[config.mk]
export PLATFORM = asap7
export DESIGN_NAME = nibble_serializer
export DESIGN_NICKNAME = d
export VERILOG_FILES = /design/src/rtl/nibble_serializer_pkg.sv /design/src/rtl/nibble_fifo.sv /design/src/rtl/nibble_serializer.sv
export SDC_FILE = /design/constraint.sdc
export NUM_CORES = 1
export LEC_CHECK = 0
export ABC_AREA = 1
export CORE_MARGIN = 1.5
export CORE_UTILIZATION = 61
export CORNER = TC
export CTS_BUF_LIST = BUFx4_ASAP7_75t_R BUFx8_ASAP7_75t_R
export DETAILED_ROUTE_END_ITERATION = 12
export DONT_BUFFER_PORTS = 1
export PLACE_DENSITY = 0.83
export SYNTH_ARGS = -nofsm -noshare
export SYNTH_HDL_FRONTEND = slang
export SYNTH_SLANG_ARGS = --single-unit
export TNS_END_PERCENT = 100
[constraint.sdc]
# times in ps, capacitances in fF
create_clock -name clk -period 359 [get_ports clk]
set_clock_uncertainty 5 [all_clocks]
set_input_delay 71.8 -clock clk [delete_from_list [all_inputs] [get_ports clk]]
set_output_delay 71.8 -clock clk [all_outputs]
set_load 5 [all_outputs]
[src/rtl/nibble_serializer_pkg.sv]
// Shared definitions for the nibble serializer slice.
// WIDTH_DEFAULT : default word width, equal to the downstream SIPO width.
// DIR_LEFT/RIGHT: value driven on dir_out (and stored per word) for each
//                 SIPO shift direction.
// state_e       : serializer FSM states.
package nibble_serializer_pkg;

  localparam int unsigned WIDTH_DEFAULT = 4;

  localparam logic DIR_LEFT  = 1'b1;
  localparam logic DIR_RIGHT = 1'b0;

  typedef enum logic {
    ST_IDLE  = 1'b0,
    ST_SHIFT = 1'b1
  } state_e;

endpackage

[src/rtl/nibble_fifo.sv]
// Small synchronous FIFO buffering {direction, data} words ahead of the
// serializer.
// Ports:
//   clk       : rising-edge clock
//   reset     : synchronous active-low reset, empties the FIFO
//   push      : write push_data (ignored while full)
//   push_data : word to store
//   pop       : remove the head entry (ignored while empty)
//   pop_data  : current head entry
//   full      : DEPTH entries stored
//   empty     : no entries stored
module nibble_fifo #(
  parameter int unsigned DEPTH = 2,
  parameter int unsigned DW    = 5
) (
  input  logic          clk,
  input  logic          reset,
  input  logic          push,
  input  logic [DW-1:0] push_data,
  input  logic          pop,
  output logic [DW-1:0] pop_data,
  output logic          full,
  output logic          empty
);

  localparam int unsigned PW = (DEPTH > 1) ? $clog2(DEPTH) : 1;
  localparam int unsigned CW = $clog2(DEPTH + 1);

  logic [DW-1:0] mem_q [DEPTH];
  logic [DW-1:0] mem_d [DEPTH];
  logic [PW-1:0] wr_ptr_q, wr_ptr_d;
  logic [PW-1:0] rd_ptr_q, rd_ptr_d;
  logic [CW-1:0] count_q, count_d;
  logic          do_push, do_pop;

  // Pointers wrap modulo DEPTH, which need not fill the pointer width.
  function automatic logic [PW-1:0] ptr_inc(input logic [PW-1:0] p);
    return (p == PW'(DEPTH - 1)) ? '0 : p + 1'b1;
  endfunction

  assign full     = (count_q == CW'(DEPTH));
  assign empty    = (count_q == '0);
  assign pop_data = mem_q[rd_ptr_q];

  always_comb begin
    do_push  = push & ~full;
    do_pop   = pop & ~empty;
    mem_d    = mem_q;
    wr_ptr_d = wr_ptr_q;
    rd_ptr_d = rd_ptr_q;
    count_d  = count_q;
    if (do_push) begin
      mem_d[wr_ptr_q] = push_data;
      wr_ptr_d        = ptr_inc(wr_ptr_q);
    end
    if (do_pop) begin
      rd_ptr_d = ptr_inc(rd_ptr_q);
    end
    case ({do_push, do_pop})
      2'b10:   count_d = count_q + 1'b1;
      2'b01:   count_d = count_q - 1'b1;
      default: count_d = count_q;
    endcase
  end

  always_ff @(posedge clk) begin
    if (!reset) begin
      wr_ptr_q <= '0;
      rd_ptr_q <= '0;
      count_q  <= '0;
    end else begin
      wr_ptr_q <= wr_ptr_d;
      rd_ptr_q <= rd_ptr_d;
      count_q  <= count_d;
    end
  end

  // Storage needs no reset; occupancy alone defines validity.
  always_ff @(posedge clk) begin
    mem_q <= mem_d;
  end

endmodule

[src/rtl/nibble_serializer.sv]
// Feeds a WIDTH-bit bidirectional SIPO: accepts words with a direction flag
// over valid/ready, buffers them, and shifts each out one bit per cycle so
// that after WIDTH shifts the SIPO holds the accepted word.
// Ports:
//   clk       : rising-edge clock shared with the SIPO
//   reset     : synchronous active-low reset
//   in_valid  : word offered
//   in_ready  : word can be accepted (combinational: reset & !fifo_full)
//   in_data   : word to serialize
//   in_left   : 1 = SIPO shifts left (MSB sent first), 0 = right (LSB first)
//   ser_out   : serial bit to SIPO din
//   dir_out   : direction to SIPO left; changes only at word boundaries
//   busy      : a word is being shifted
//   word_done : pulse in the cycle the last bit of a word is driven
module nibble_serializer
  import nibble_serializer_pkg::*;
#(
  parameter int unsigned WIDTH      = WIDTH_DEFAULT,
  parameter int unsigned FIFO_DEPTH = 2
) (
  input  logic             clk,
  input  logic             reset,
  input  logic             in_valid,
  output logic             in_ready,
  input  logic [WIDTH-1:0] in_data,
  input  logic             in_left,
  output logic             ser_out,
  output logic             dir_out,
  output logic             busy,
  output logic             word_done
);

  localparam int unsigned CW = (WIDTH > 1) ? $clog2(WIDTH) : 1;
  localparam logic [CW-1:0] LAST = CW'(WIDTH - 1);

  state_e           state_q, state_d;
  logic [CW-1:0]    cnt_q, cnt_d;
  logic [WIDTH-1:0] shreg_q, shreg_d;
  logic             ser_out_q, ser_out_d;
  logic             dir_out_q, dir_out_d;
  logic             busy_q, busy_d;
  logic             word_done_q, word_done_d;

  logic             fifo_push, fifo_pop, fifo_full, fifo_empty, load;
  logic [WIDTH:0]   fifo_head;

  // The shift register always emits from its MSB, so a right-shifting word
  // is bit-reversed on load to send its LSB first.
  function automatic logic [WIDTH-1:0] order_bits(input logic [WIDTH-1:0] d,
                                                  input logic left);
    logic [WIDTH-1:0] r;
    r = d;
    if (left != DIR_LEFT) begin
      for (int unsigned i = 0; i < WIDTH; i++) begin
        r[i] = d[WIDTH-1-i];
      end
    end
    return r;
  endfunction

  assign in_ready  = reset & ~fifo_full;
  assign fifo_push = in_valid & in_ready;

  nibble_fifo #(
    .DEPTH (FIFO_DEPTH),
    .DW    (WIDTH + 1)
  ) u_fifo (
    .clk       (clk),
    .reset     (reset),
    .push      (fifo_push),
    .push_data ({in_left, in_data}),
    .pop       (fifo_pop),
    .pop_data  (fifo_head),
    .full      (fifo_full),
    .empty     (fifo_empty)
  );

  always_comb begin
    state_d     = state_q;
    cnt_d       = cnt_q;
    shreg_d     = shreg_q;
    ser_out_d   = ser_out_q;
    dir_out_d   = dir_out_q;
    busy_d      = busy_q;
    word_done_d = 1'b0;
    fifo_pop    = 1'b0;
    load        = 1'b0;

    case (state_q)
      ST_IDLE: begin
        ser_out_d = 1'b0;
        busy_d    = 1'b0;
        load      = ~fifo_empty;
      end
      ST_SHIFT: begin
        if (cnt_q == LAST) begin
          // Last bit is on the wire now; chain straight into the next word.
          if (!fifo_empty) begin
            load = 1'b1;
          end else begin
            state_d   = ST_IDLE;
            ser_out_d = 1'b0;
            busy_d    = 1'b0;
          end
        end else begin
          cnt_d       = cnt_q + 1'b1;
          shreg_d     = shreg_q << 1;
          ser_out_d   = shreg_d[WIDTH-1];
          word_done_d = (cnt_d == LAST);
        end
      end
      default: begin
        state_d = ST_IDLE;
      end
    endcase

    if (load) begin
      fifo_pop    = 1'b1;
      state_d     = ST_SHIFT;
      cnt_d       = '0;
      shreg_d     = order_bits(fifo_head[WIDTH-1:0], fifo_head[WIDTH]);
      ser_out_d   = shreg_d[WIDTH-1];
      dir_out_d   = fifo_head[WIDTH];
      busy_d      = 1'b1;
      word_done_d = (LAST == '0);
    end
  end

  always_ff @(posedge clk) begin
    if (!reset) begin
      state_q     <= ST_IDLE;
      cnt_q       <= '0;
      shreg_q     <= '0;
      ser_out_q   <= 1'b0;
      dir_out_q   <= 1'b0;
      busy_q      <= 1'b0;
      word_done_q <= 1'b0;
    end else begin
      state_q     <= state_d;
      cnt_q       <= cnt_d;
      shreg_q     <= shreg_d;
      ser_out_q   <= ser_out_d;
      dir_out_q   <= dir_out_d;
      busy_q      <= busy_d;
      word_done_q <= word_done_d;
    end
  end

  assign ser_out   = ser_out_q;
  assign dir_out   = dir_out_q;
  assign busy      = busy_q;
  assign word_done = word_done_q;

endmodule

## Word level (Yosys, flattened, before mapping)

Index checks and enable logic that the tools add are counted.

| word-level totals | value |
|---|---|
| register bits | 24 |
| output and inout bits | 5 |
| logic and storage cells | 76 |
| input port bits | 8 |

| operators by class | value |
|---|---|
| order comparisons | 3 |
| bitwise gates (word level) | 11 |
| multiplexer cells | 27 |
| reduce and logical (&&, ||, !) cells | 9 |
| eq/ne operators | 9 |
| $add $sub $neg | 5 |

Operator list:

| operator | number |
|---|---|
| $mux W5 | 4 |
| $mux W1 | 13 |
| $bwmux W10 | 1 |
| $mux W3 | 3 |
| $eq A2 B2 Y1 const B | 4 |
| $ne A3 B1 Y1 const B | 2 |
| $pmux W1 S2 | 3 |
| $reduce_and A2 Y1 | 3 |
| $demux W5 S1 | 1 |
| $not A1 Y1 | 5 |
| $add A2 B1 Y2 const B | 2 |
| $and A1 B1 Y1 | 4 |
| $ge A2 B2 Y1 const B | 2 |
| $mux W4 | 1 |
| $ne A4 B4 Y1 const B | 1 |
| $not A1 Y2 | 2 |
| $pmux W2 S2 | 1 |
| $reduce_bool A2 Y1 | 2 |
| $reduce_or A4 Y1 | 1 |
| $add A1 B1 Y1 const B | 2 |
| $eq A2 B1 Y1 const B | 1 |
| $logic_not A2 Y1 | 1 |
| $lt A2 B1 Y1 const B | 1 |
| $ne A2 B2 Y1 const B | 1 |
| 3 further kinds | 3 |

## Longest topological paths before layout

Gate-level depths: netlist of the first run.

| logic depth | value |
|---|---|
| depth in word-level cells | 8 |
| mapped depth | 7 |
| gate-level depth less buffers | 7 |

## Hierarchy

A second synthesis of the first run with hierarchy kept.

| second synthesis, totals | value |
|---|---|
| cells, all modules | 156 |
| area, all modules | 19.231 µm² |

Modules (own cells, without submodules):

| module | sequential area each (µm²) | times used | cells an instance | area an instance (µm²) |
|---|---|---|---|---|
| nibble_fifo | 4.082 | 1 | 90 | 11.460 |
| nibble_serializer | 2.916 | 1 | 66 | 7.771 |

## Least setup slack after synthesis of the first run

OpenSTA, ideal clock, no wires.

| path | value |
|---|---|
| kind | in2reg |
| from | input port reset |
| to | register u_fifo.mem_q[4] (netlist name) |
| library setup time | 17.5 ps |
| path buffers | 2 |
| data required time | 336.5 ps |
| slack | 134.2 ps |
| data arrival time | 202.3 ps |
| cell stages on the path | 6 |
| cells stage by stage | BUFx6f -> OAI21x1 -> OR3x1 -> BUFx6f -> NAND2x1 -> OA21x2 |

| between the ends | value |
|---|---|
| word-level cells in the longest chain between the ends | 3 |

Ends and longest elaborated chain:

| element | line | text |
|---|---|---|
| start: declaration | nibble_serializer.sv:22 | `input logic reset,` |
| $and A1 B1 Y1 | nibble_serializer.sv:61 | `assign in_ready = reset & ~fifo_full;` |
| $and A1 B1 Y1 | nibble_serializer.sv:62 | `assign fifo_push = in_valid & in_ready;` |
| $and A1 B1 Y1 | nibble_fifo.sv:46 | `do_push = push & ~full;` |
| end signal: assignment | nibble_fifo.sv:80 | `mem_q <= mem_d;` |
| end: declaration | nibble_fifo.sv:29 | `logic [DW-1:0] mem_q [DEPTH];` |

No other way between the ends.
A chain may end at the register's enable or synchronous reset.

## Worst setup path after layout of the first run

| path | value |
|---|---|
| from | register u_fifo.count_q[1] |
| to | output port in_ready |

| between the ends | value |
|---|---|
| word-level cells in the longest chain between the ends | 3 |

Ends and longest elaborated chain:

| element | line | text |
|---|---|---|
| start: declaration | nibble_fifo.sv:33 | `logic [CW-1:0] count_q, count_d;` |
| start signal: assignment | nibble_fifo.sv:74 | `count_q <= count_d;` |
| $eq A2 B2 Y1 | nibble_fifo.sv:41 | `assign full = (count_q == CW'(DEPTH));` |
| $not A1 Y1 | nibble_serializer.sv:61 |  |
| $and A1 B1 Y1 | nibble_serializer.sv:61 |  |
| end: declaration | nibble_serializer.sv:24 | `output logic in_ready,` |

No other way between the ends.

==> run metrics, run 1 <==
status complete, no violations; Chip Height 8.30 um; total number of vias 992; maxcap violations 0; RD Place Congestion 0.517; Buf/Inv on CP 1; Reg2Reg Depth 5; RSZ-0062 raised after global routing no; GR Layer Usage M2 0.0914; full die area 68.9 sq um; cell taking the most area after synthesis DFFHQNx1; Post CTS Setup Buffer Count 0; H-tree depth 1; Top FF cell, synth DFFHQNx1; final setup TNS 0 ps; CTS max path bufs 2; Min Hold Slack 11.1 ps; Period Utilization, post-route 0.741; core occupancy in the finished layout 0.677; minimum clock period 266 ps; Max Freq 3760 MHz; TritonCTS clock tree built; Critical Path Max Stage Delay 74 ps; Overall Power 0.404 mW; Clock Tree Root BUFx4; hold depth 1; NumNets Final 145; WL/cell 1.34 um; Synth Cell Area 17.2 sq um; Post-synth ARST share 0; DRT iter0 DRCs 29; Gate Count Post-Synth 135; Rows 19; critical-path cell list INVx1 -> AOI21x1; sequential-to-total area share from yosys stat 0.408; Post-Layout Inst Area 18.2 sq um; Pleak 13.6 nW; Worst Path Required 282 ps; critical path depth in cells 2; Synth Warn # 1; number of global-route vias before repair 948; Hold Fails Final Rpt 0; GRT Overall Usage 0.0444; Max stage delay cell, worst path DFFHQNx1; Synth top cells by count NAND2x1 (27), DFFHQNx1 (24), OA21x2 (16), INVx1 (14), AOI21x1 (9); Buffers on Ports 0; M4 GRT Util 0.0204; latest clock arrival within the worst-skew pair 53 ps; dpl hpwl 186 um; crit path DAT 189 ps; antenna viol nets, final 0; Worst Tran Pin Value 99.7 ps; fraction of layout cells with a size suffix above 1 0.237; WS Path Type reg -> out; Synth Area per Inst 0.127 sq um; critical path peak fanout 5; top post-synthesis cells by area DFFHQNx1 (41%), NAND2x1 (14%), OA21x2 (9.5%), AOI21x1 (6.1%), OAI21x1 (4.8%); Core Area 26.9 sq um; via/cell ratio 5.73; Initial DRT Pass Iterations 2; M3 GRT Util 0.0878; #FFs+latches synth 24; syn nets 143; Area after DPL 17.9 sq um; CTS resizes 0; WL final 231 um; critical path endpoint category output port; Synth top area share 0.408; count leader, synth NAND2x1; Initial Util 0.639; busiest grt layer M2; Critical Path Source Type flip-flop; CP delay by family, top flip-flops; worst min-delay path class in -> reg; Layout area overhead 6.03%; cts hold-fix bufs 0; largest net degree at the start of global routing 13; cts bufs inserted 3; die width 8.30 um; post-synthesis cell type count 20; final setup vio count 0; Pwr Density 22200 nW/um^2; count of pins over their slew limit 0; gr ovfl total 0; Slew HR 0.688; Antenna Cells 0; Max VDD drop 0.0116 V; clk sink count 24; DR DRC count 0; # IOs 13; first-pass GRT wire length 396 um; CTS clk-pin slew, worst paths 24 ps
## registers in the layout (all words and copies together), names as in the netlist
| register | count |
|---|---|
| u_fifo.count_q | 2 |
| ser_out | 1 |
| dir_out | 1 |
| shreg_q | 3 |
| cnt_q | 2 |
| state_q | 1 |
| u_fifo.mem_q | 10 |
| u_fifo.wr_ptr_q | 1 |
| word_done | 1 |
| busy | 1 |
| u_fifo.rd_ptr_q | 1 |
## cell families (layout without fill, tap and decap cells)
| kind of cell | count (synthesis) | count (layout) | synth area share |
|---|---|---|---|
| xor+xnor | 3 | 3 | 0.0289 |
| simple gates | 48 | 48 | 0.252 |
| compound gates | 39 | 39 | 0.240 |
| buf+inv | 21 | 21 | 0.0714 |
| flops | 24 | 24 | 0.408 |
## routing by layer
layer | up-vias | wire, um
M1 | 430 | -
M2 | 526 | 95
M3 | 28 | 111
M4 | 8 | 16
M5 | 0 | 7
M6 | 0 | 0
M7 | - | 0
## metrics by stage
| stage | worst slack (ps) | instances |
|---|---|---|
| 3_3_place_gp | 120 | 170 |
| 6_report | 93.0 | 173 |
| 5_1_grt | 83.9 | 173 |
| 3_5_place_dp | 115 | 170 |
| 4_1_cts | 91.3 | 173 |
| 2_1_floorplan | 134 | 135 |
## report_power, final
part	total, mW	internal (mW)	switching, mW
clock network	0.0377	0.0153	0.0223
logic	0.199	0.0865	0.113
registers	0.167	0.138	0.0286
total	0.404	0.240	0.164
## cell usage in the layout, fill, tap and decap left out, drive strengths merged
cell type,netlist,layout
AND2,4,4
AND3,5,5
AND4,1,1
AO21,7,7
AOI21,9,9
BUF,3,3
DFFHQN,24,24
INV,18,18
NAND2,27,27
NOR2,8,8
OA21,16,16
OAI21,7,7
OR2,1,1
OR3,2,2
XNOR2,1,1
XOR2,2,2
## final timing paths
path / startpoint / endpoint / slack, ps
min: reset / cnt_q[0] / 11
min reg2reg: cnt_q[0] / word_done / 59
max reg2reg: u_fifo.count_q[0] / u_fifo.mem_q[4] / 117
max: u_fifo.count_q[1] / in_ready / 93
## layout make-up
class	instances	area [sq um]
tap	38	1.11
multi-input combinational	90	8.94
clock buffer	3	0.306
inverter	18	0.846
fill	143	8.68
sequential	24	7.00
Note: power is estimated with default switching activity, not from simulation.
==> inputs of run 2 (changes only) <==
Clock period 359 ps to 249 ps, I/O delays scaled along.
==> run 2 against run 1 <==
Routed wire length grew 7.4%. Via count grew 12%. Non-clock buffer count grew 14. Highest routed layer unchanged. Sequential share of layout area shrank 2.3 points. Critical path type unchanged. Clock-buffer cell count is the same. Clock power grew 44%. First-iteration DRC count grew 3.4%. Core utilization grew 4.2 points.
==> run metrics, run 2 (same netlist as run 1, synthesis figures left out) <==
Max Freq 4050 MHz; top flop regs u_fifo.mem_q: 10 flops, shreg_q: 3 flops; Area after DPL 18.2 sq um (+2.0%); NumNets Final 159 (+9.7%); DR DRC count 0 (unchanged); commonest non-fill, non-tap cell in the layout NAND2x1; clk sink count 24 (unchanged); placed insts 174 (+2.4%); CTS max path bufs 2 (unchanged); status complete, no violations; largest net degree at the start of global routing 13 (unchanged); full die area 68.9 sq um (unchanged); latest clock arrival within the worst-skew pair 53 ps (about the same); first-pass GRT wire length 408 um (+3.0%); Initial DRT Pass Iterations 2 (unchanged); Reg2Reg Depth 7 (+2); DRT iter0 DRCs 30 (+3.4%); clock power share 0.089 (-0.004); fraction of layout cells with a size suffix above 1 0.315 (+0.0784); Critical Path Source Type flip-flop; max reg flops 10 (unchanged); H-tree depth 1 (unchanged); maxcap violations 0 (unchanged); TritonCTS clock tree built; launching point of the worst reg2reg path u_fifo.count_q[1]; Layout area overhead 12.7%; total number of vias 1108 (+12%); pre-CTS setup slack 17.9 ps (-96.9 ps); Clock Tree Root BUFx4; CTS clk-pin slew, worst paths 25 ps (about the same); dpl hpwl 189 um (+1.2%); Pleak 15.1 nW (+11%); WL/cell 1.33 um (-0.68%); Biggest register u_fifo.mem_q; gr ovfl total 0 (unchanged); Setup crit end in_ready; Min Hold Slack 3.36 ps (-7.71 ps); worst min-delay path class in -> reg; final non-filler cell total 187 (+8.1%); Logic pwr share 0.526 (+0.033); Worst Path Required 194 ps (-88 ps); antenna viol nets, final 0 (unchanged); count of pins over their slew limit 0 (unchanged); final worst slack 2.25 ps (-90.8 ps); Buffers on Ports 0 (unchanged); GRT Overall Usage 0.0454 (+0.00104); Fill cells 138 (-3.5%); WS Path Type reg -> out; die width 8.30 um (unchanged); minimum clock period 247 ps; Worst Tran Pin Value 95.4 ps (-4.32 ps); Antenna Cells 0 (unchanged); Net Sw Frac 0.401 (-0.00476); Slew HR 0.702 (+0.0135); internal cell power 0.365 mW (+52%); Max VDD drop 0.0145 V (+25%); FF-to-FF setup slack 3 ps (-114 ps); crit path DAT 192 ps (+3 ps); Pwr Density 31500 nW/um^2 (+42%); Core Area 26.9 sq um (unchanged); cts bufs inserted 3 (unchanged); commonest non-fill, non-tap cells in the layout NAND2x1 (27), DFFHQNx1 (24), OA21x2 (16); Period Utilization, post-route 0.991; area of the multi-input gates 8.94 sq um (unchanged); final setup vio count 0 (unchanged); Initial Util 0.639 (unchanged); critical path peak fanout 3 (-2); number of global-route vias before repair 1025 (+8.1%); Register Area 7.00 sq um (unchanged); via/cell ratio 5.93 (+3.3%); Post-Layout Inst Area 19.3 sq um (+6.3%); # IOs 13 (unchanged); Overall Power 0.609 mW (+51%); Rows 19 (unchanged); Critical path origin u_fifo.count_q[1]; reg2reg end u_fifo.count_q[0]; Net Sw Power 0.244 mW (+49%); Chip Height 8.30 um (unchanged); Hold Fails Final Rpt 0 (unchanged); RD Place Congestion 0.503 (-2.7%); WL final 248 um (+7.4%); critical path endpoint category output port; share of power burned in registers 0.385 (-0.028)
## run 2: changes by cell type in the layout (fill, tap and decap cells not counted)
cell	delta
BUFx3	+7
INVx1	-1
INVx2	+1
BUFx2	+7
## run 2: worst max-delay path: stages, from the launching register on
cell and delay (ps):
DFFHQNx1 59, BUFx3 25, INVx2 10, AOI21x1 16
BUFx3 28
## run 2: layout make-up
type	count	share of cell area
timing repair buffer	14	0.0581
clock buffer	3	0.0158
tap	38	0.0573
sequential	24	0.362
inverter	18	0.0445
multi-input combinational	90	0.462
## run 2: worst min-delay path by stage
stage               startpoint                end  depth (start not counted)  slack, ps
finish                   reset            dir_out                          2          3
global route             reset            dir_out                          2          3
CTS                      reset            dir_out                          2          4
detailed placement       reset  u_fifo.count_q[0]                          2         48
global placement         reset  u_fifo.count_q[0]                          2         48
floorplan                reset         shreg_q[0]                          2         54
## run 2: power groups by stage
stage | Sequential [mW] | Combinational, mW | Clock [mW]
after floorplan | 0.236 | 0.282 | 0
after global placement | 0.241 | 0.302 | 0
after detailed placement | 0.241 | 0.306 | 0
after CTS | 0.234 | 0.315 | 0.0538
after global routing | 0.237 | 0.334 | 0.0569
final | 0.235 | 0.320 | 0.0542
## run 2: per-layer routing
| layer | vias up | track usage | routed length (um) |
|---|---|---|---|
| M7 | - | 0 | 0 |
| M6 | 0 | 0 | 0 |
| M5 | 0 | 0.0153 | 7 |
| M4 | 9 | 0.0192 | 23 |
| M3 | 50 | 0.0960 | 123 |
| M2 | 591 | 0.0898 | 93 |
| M1 | 458 | - | - |
## run 2: timing repair
item | CTS | global route
endpoints found under the hold margin | 15 | 0
setup buffers | 1 | 2
gates cloned | 0 | 0
pin swaps | 1 | 0
setup endpoints to repair | 1 | 1
resized for setup | 1 | 0
hold buffers | 7 | 0
## run 2: stage by stage
step | util | setup TNS (ps)
after detailed placement | 0.679 | 0
final | 0.719 | 0
after global placement | 0.679 | 0
after global routing | 0.719 | -0.865
after CTS | 0.713 | 0
after floorplan | - | 0
==> inputs of run 3 (changes only) <==
Settings changed: ABC_AREA 1 to 0, CORE_MARGIN 1.5 to 1.
==> run 3 against run 2 <==
First-iteration DRC count decreased by 40%. Synthesized cell count fell by 10%. Non-clock buffer count down 4. Final cell count down 11%. Via count is 8.4% lower. Clock-buffer cell count unchanged. Combinational power fell by 71%. Critical path depth fell by 1. Sequential share of layout area increased by 3.4 points.
==> run metrics, run 3 <==
status complete, no violations; full die area 50.3 sq um (-27%); DR DRC count 0 (unchanged); final setup TNS 0 ps (unchanged); GRT Overall Usage 0.0627 (+0.0173); Slew HR 0.727 (+0.0250); Fill cells 128 (-7.2%); Synth Area per Inst 0.131 sq um (+2.8%); WL M4 19 um (-17%); Synth Warn # 1 (unchanged); Hold Fails Final Rpt 0 (unchanged); dpl hpwl 173 um (-8.4%); CTS max path bufs 2 (unchanged); CTS clk-pin slew, worst paths 27 ps (+2 ps); critical path endpoint category output port; # IOs 13 (unchanged); worst min-delay path class in -> reg; antenna viol nets, final 0 (unchanged); cts bufs inserted 3 (unchanged); final setup vio count 0 (unchanged); Worst Tran Pin Value 87.4 ps (-8.00 ps); Area after DPL 16.8 sq um (-7.8%); Pleak 14.2 nW (-6.0%); Initial DRT Pass Iterations 2 (unchanged); total number of vias 1015 (-8.4%); TritonCTS clock tree built; Synth top cells by count DFFHQNx1 (24), INVx1 (13), OA21x2 (12), AO21x1 (11), NAND2x1 (10); count of pins over their slew limit 0 (unchanged); count leader, synth DFFHQNx1; maxcap violations 0 (unchanged); Post-synth ARST share 0 (unchanged); max reg flops 10 (unchanged); Core Area 24.4 sq um (-9.2%); Gate Count Post-Synth 121 (-10%); DRT iter0 DRCs 18 (-40%); Rows 18 (-1); post-synthesis cell type count 24 (+20%); H-tree depth 1 (unchanged); Register Area 7.00 sq um (unchanged); Synth top area share 0.443 (+0.0350); Buffers on Ports 0 (unchanged); Clock Tree Root BUFx4; fraction of layout cells with a size suffix above 1 0.366 (+0.0510); Biggest register u_fifo.mem_q; Overall Power 0.312 mW (-49%); Chip Height 7.09 um (-15%); M2 WL 92 um (-1.1%); via/cell ratio 6.08 (+2.6%); top post-synthesis cells by area DFFHQNx1 (44%), OA21x2 (7.7%), AO21x1 (6.1%), NAND2x1 (5.5%), OA211x2 (5.2%); first-pass GRT wire length 407 um (-0.25%); WS Path Type reg -> out; syn nets 129 (-9.8%); RSZ-0062 raised after global routing no; Pwr Density 17700 nW/um^2 (-44%); crit path DAT 186 ps (-6 ps); die width 7.09 um (-15%); Antenna Cells 0 (unchanged); Max Freq 4150 MHz (+2.5%); Post-Layout Inst Area 17.7 sq um (-8.7%); area of the multi-input gates 7.80 sq um (-13%); Layout area overhead 11.7%; Top FF cell, synth DFFHQNx1; cell taking the most area after synthesis DFFHQNx1; largest net degree at the start of global routing 15 (+2); NumNets Final 140 (-12%); top flop regs u_fifo.mem_q: 10 flops, shreg_q: 3 flops; Max VDD drop 0.00821 V (-43%); WL final 233 um (-6.0%); gr ovfl total 0 (unchanged); minimum clock period 241 ps (-6.06 ps); sequential-to-total area share from yosys stat 0.443 (+0.0350); WL/cell 1.40 um (+5.2%); latest clock arrival within the worst-skew pair 54 ps (about the same); Worst Path Required 194 ps (about the same); #FFs+latches synth 24 (unchanged); RD Place Congestion 0.476 (-5.3%); Period Utilization, post-route 0.967 (-0.0243); commonest non-fill, non-tap cells in the layout DFFHQNx1 (24), INVx1 (12), OA21x2 (12); Initial Util 0.648 (+0.00892); clk sink count 24 (unchanged); Synth Cell Area 15.8 sq um (-7.9%); M3 routed WL 116 um (-5.7%); Critical Path Source Type flip-flop; number of global-route vias before repair 993 (-3.1%); critical path peak fanout 5 (+2); commonest non-fill, non-tap cell in the layout DFFHQNx1
==> run 3: critical path: stages (launching register included) <==
cell	delay, ps
DFFHQNx1	57
BUFx3	26
OA21x2	26
BUFx3	24
==> run 3: kinds of logic after synthesis <==
kind of cell,count (synthesis),share of synthesized area
buffers and inverters,18,0.0637
AND/OR/NAND/NOR,39,0.224
AO/OA/AOI/OAI,39,0.259
flip-flops,24,0.443
XOR/XNOR,1,0.0101
==> run 3: metrics by stage <==
stage	std cells	util	hold WS (ps)	worst slack, ps
global route	167	0.723	6.27	3.68
global placement	157	0.689	48.0	18.9
floorplan	121	-	53.0	18.0
finish	167	0.723	6.88	8.31
CTS	167	0.723	7.05	2.72
detailed placement	157	0.689	48.1	15.0
==> run 3: final cells by class <==
class,instances,area share
Clock inverter,1,0.00413
Timing Repair Buffer,10,0.0446
Multi-Input combinational cell,79,0.442
Clock buffer,3,0.0173
Sequential cell,24,0.396
Tap cell,36,0.0595
Inverter,14,0.0363
==> run 3: layer usage <==
layer / vias to the layer above / track usage / share of wire
M1: 431 / - / -
M2: 523 / 0.139 / 0.39
M3: 52 / 0.122 / 0.50
M4: 9 / 0.0250 / 0.082
M5: 0 / 0.0213 / 0.021
M6: 0 / 0 / 0
M7: - / 0 / 0
==> run 3: final timing paths <==
path	slack [ps]	end	depth (start not counted)	start
max	8	in_ready	3	u_fifo.count_q[1]
min	7	dir_out	1	reset
max reg2reg	14	ser_out	5	u_fifo.rd_ptr_q
min reg2reg	61	u_fifo.mem_q[1]	2	u_fifo.mem_q[1]
==> run 3: timing repair <==
action / in CTS / in global routing
endpoints found under the setup margin: 0 / 1
hold endpoints to repair: 19 / 0
hold buffers: 6 / 0
setup buffers: 0 / 0
resized for setup: 0 / 1
==> run 3: power by group <==
part	switching (mW)	internal (mW)
clock	0.0359	0.0237
sequential	0.0147	0.143
combinational	0.0417	0.0527
total	0.0923	0.219
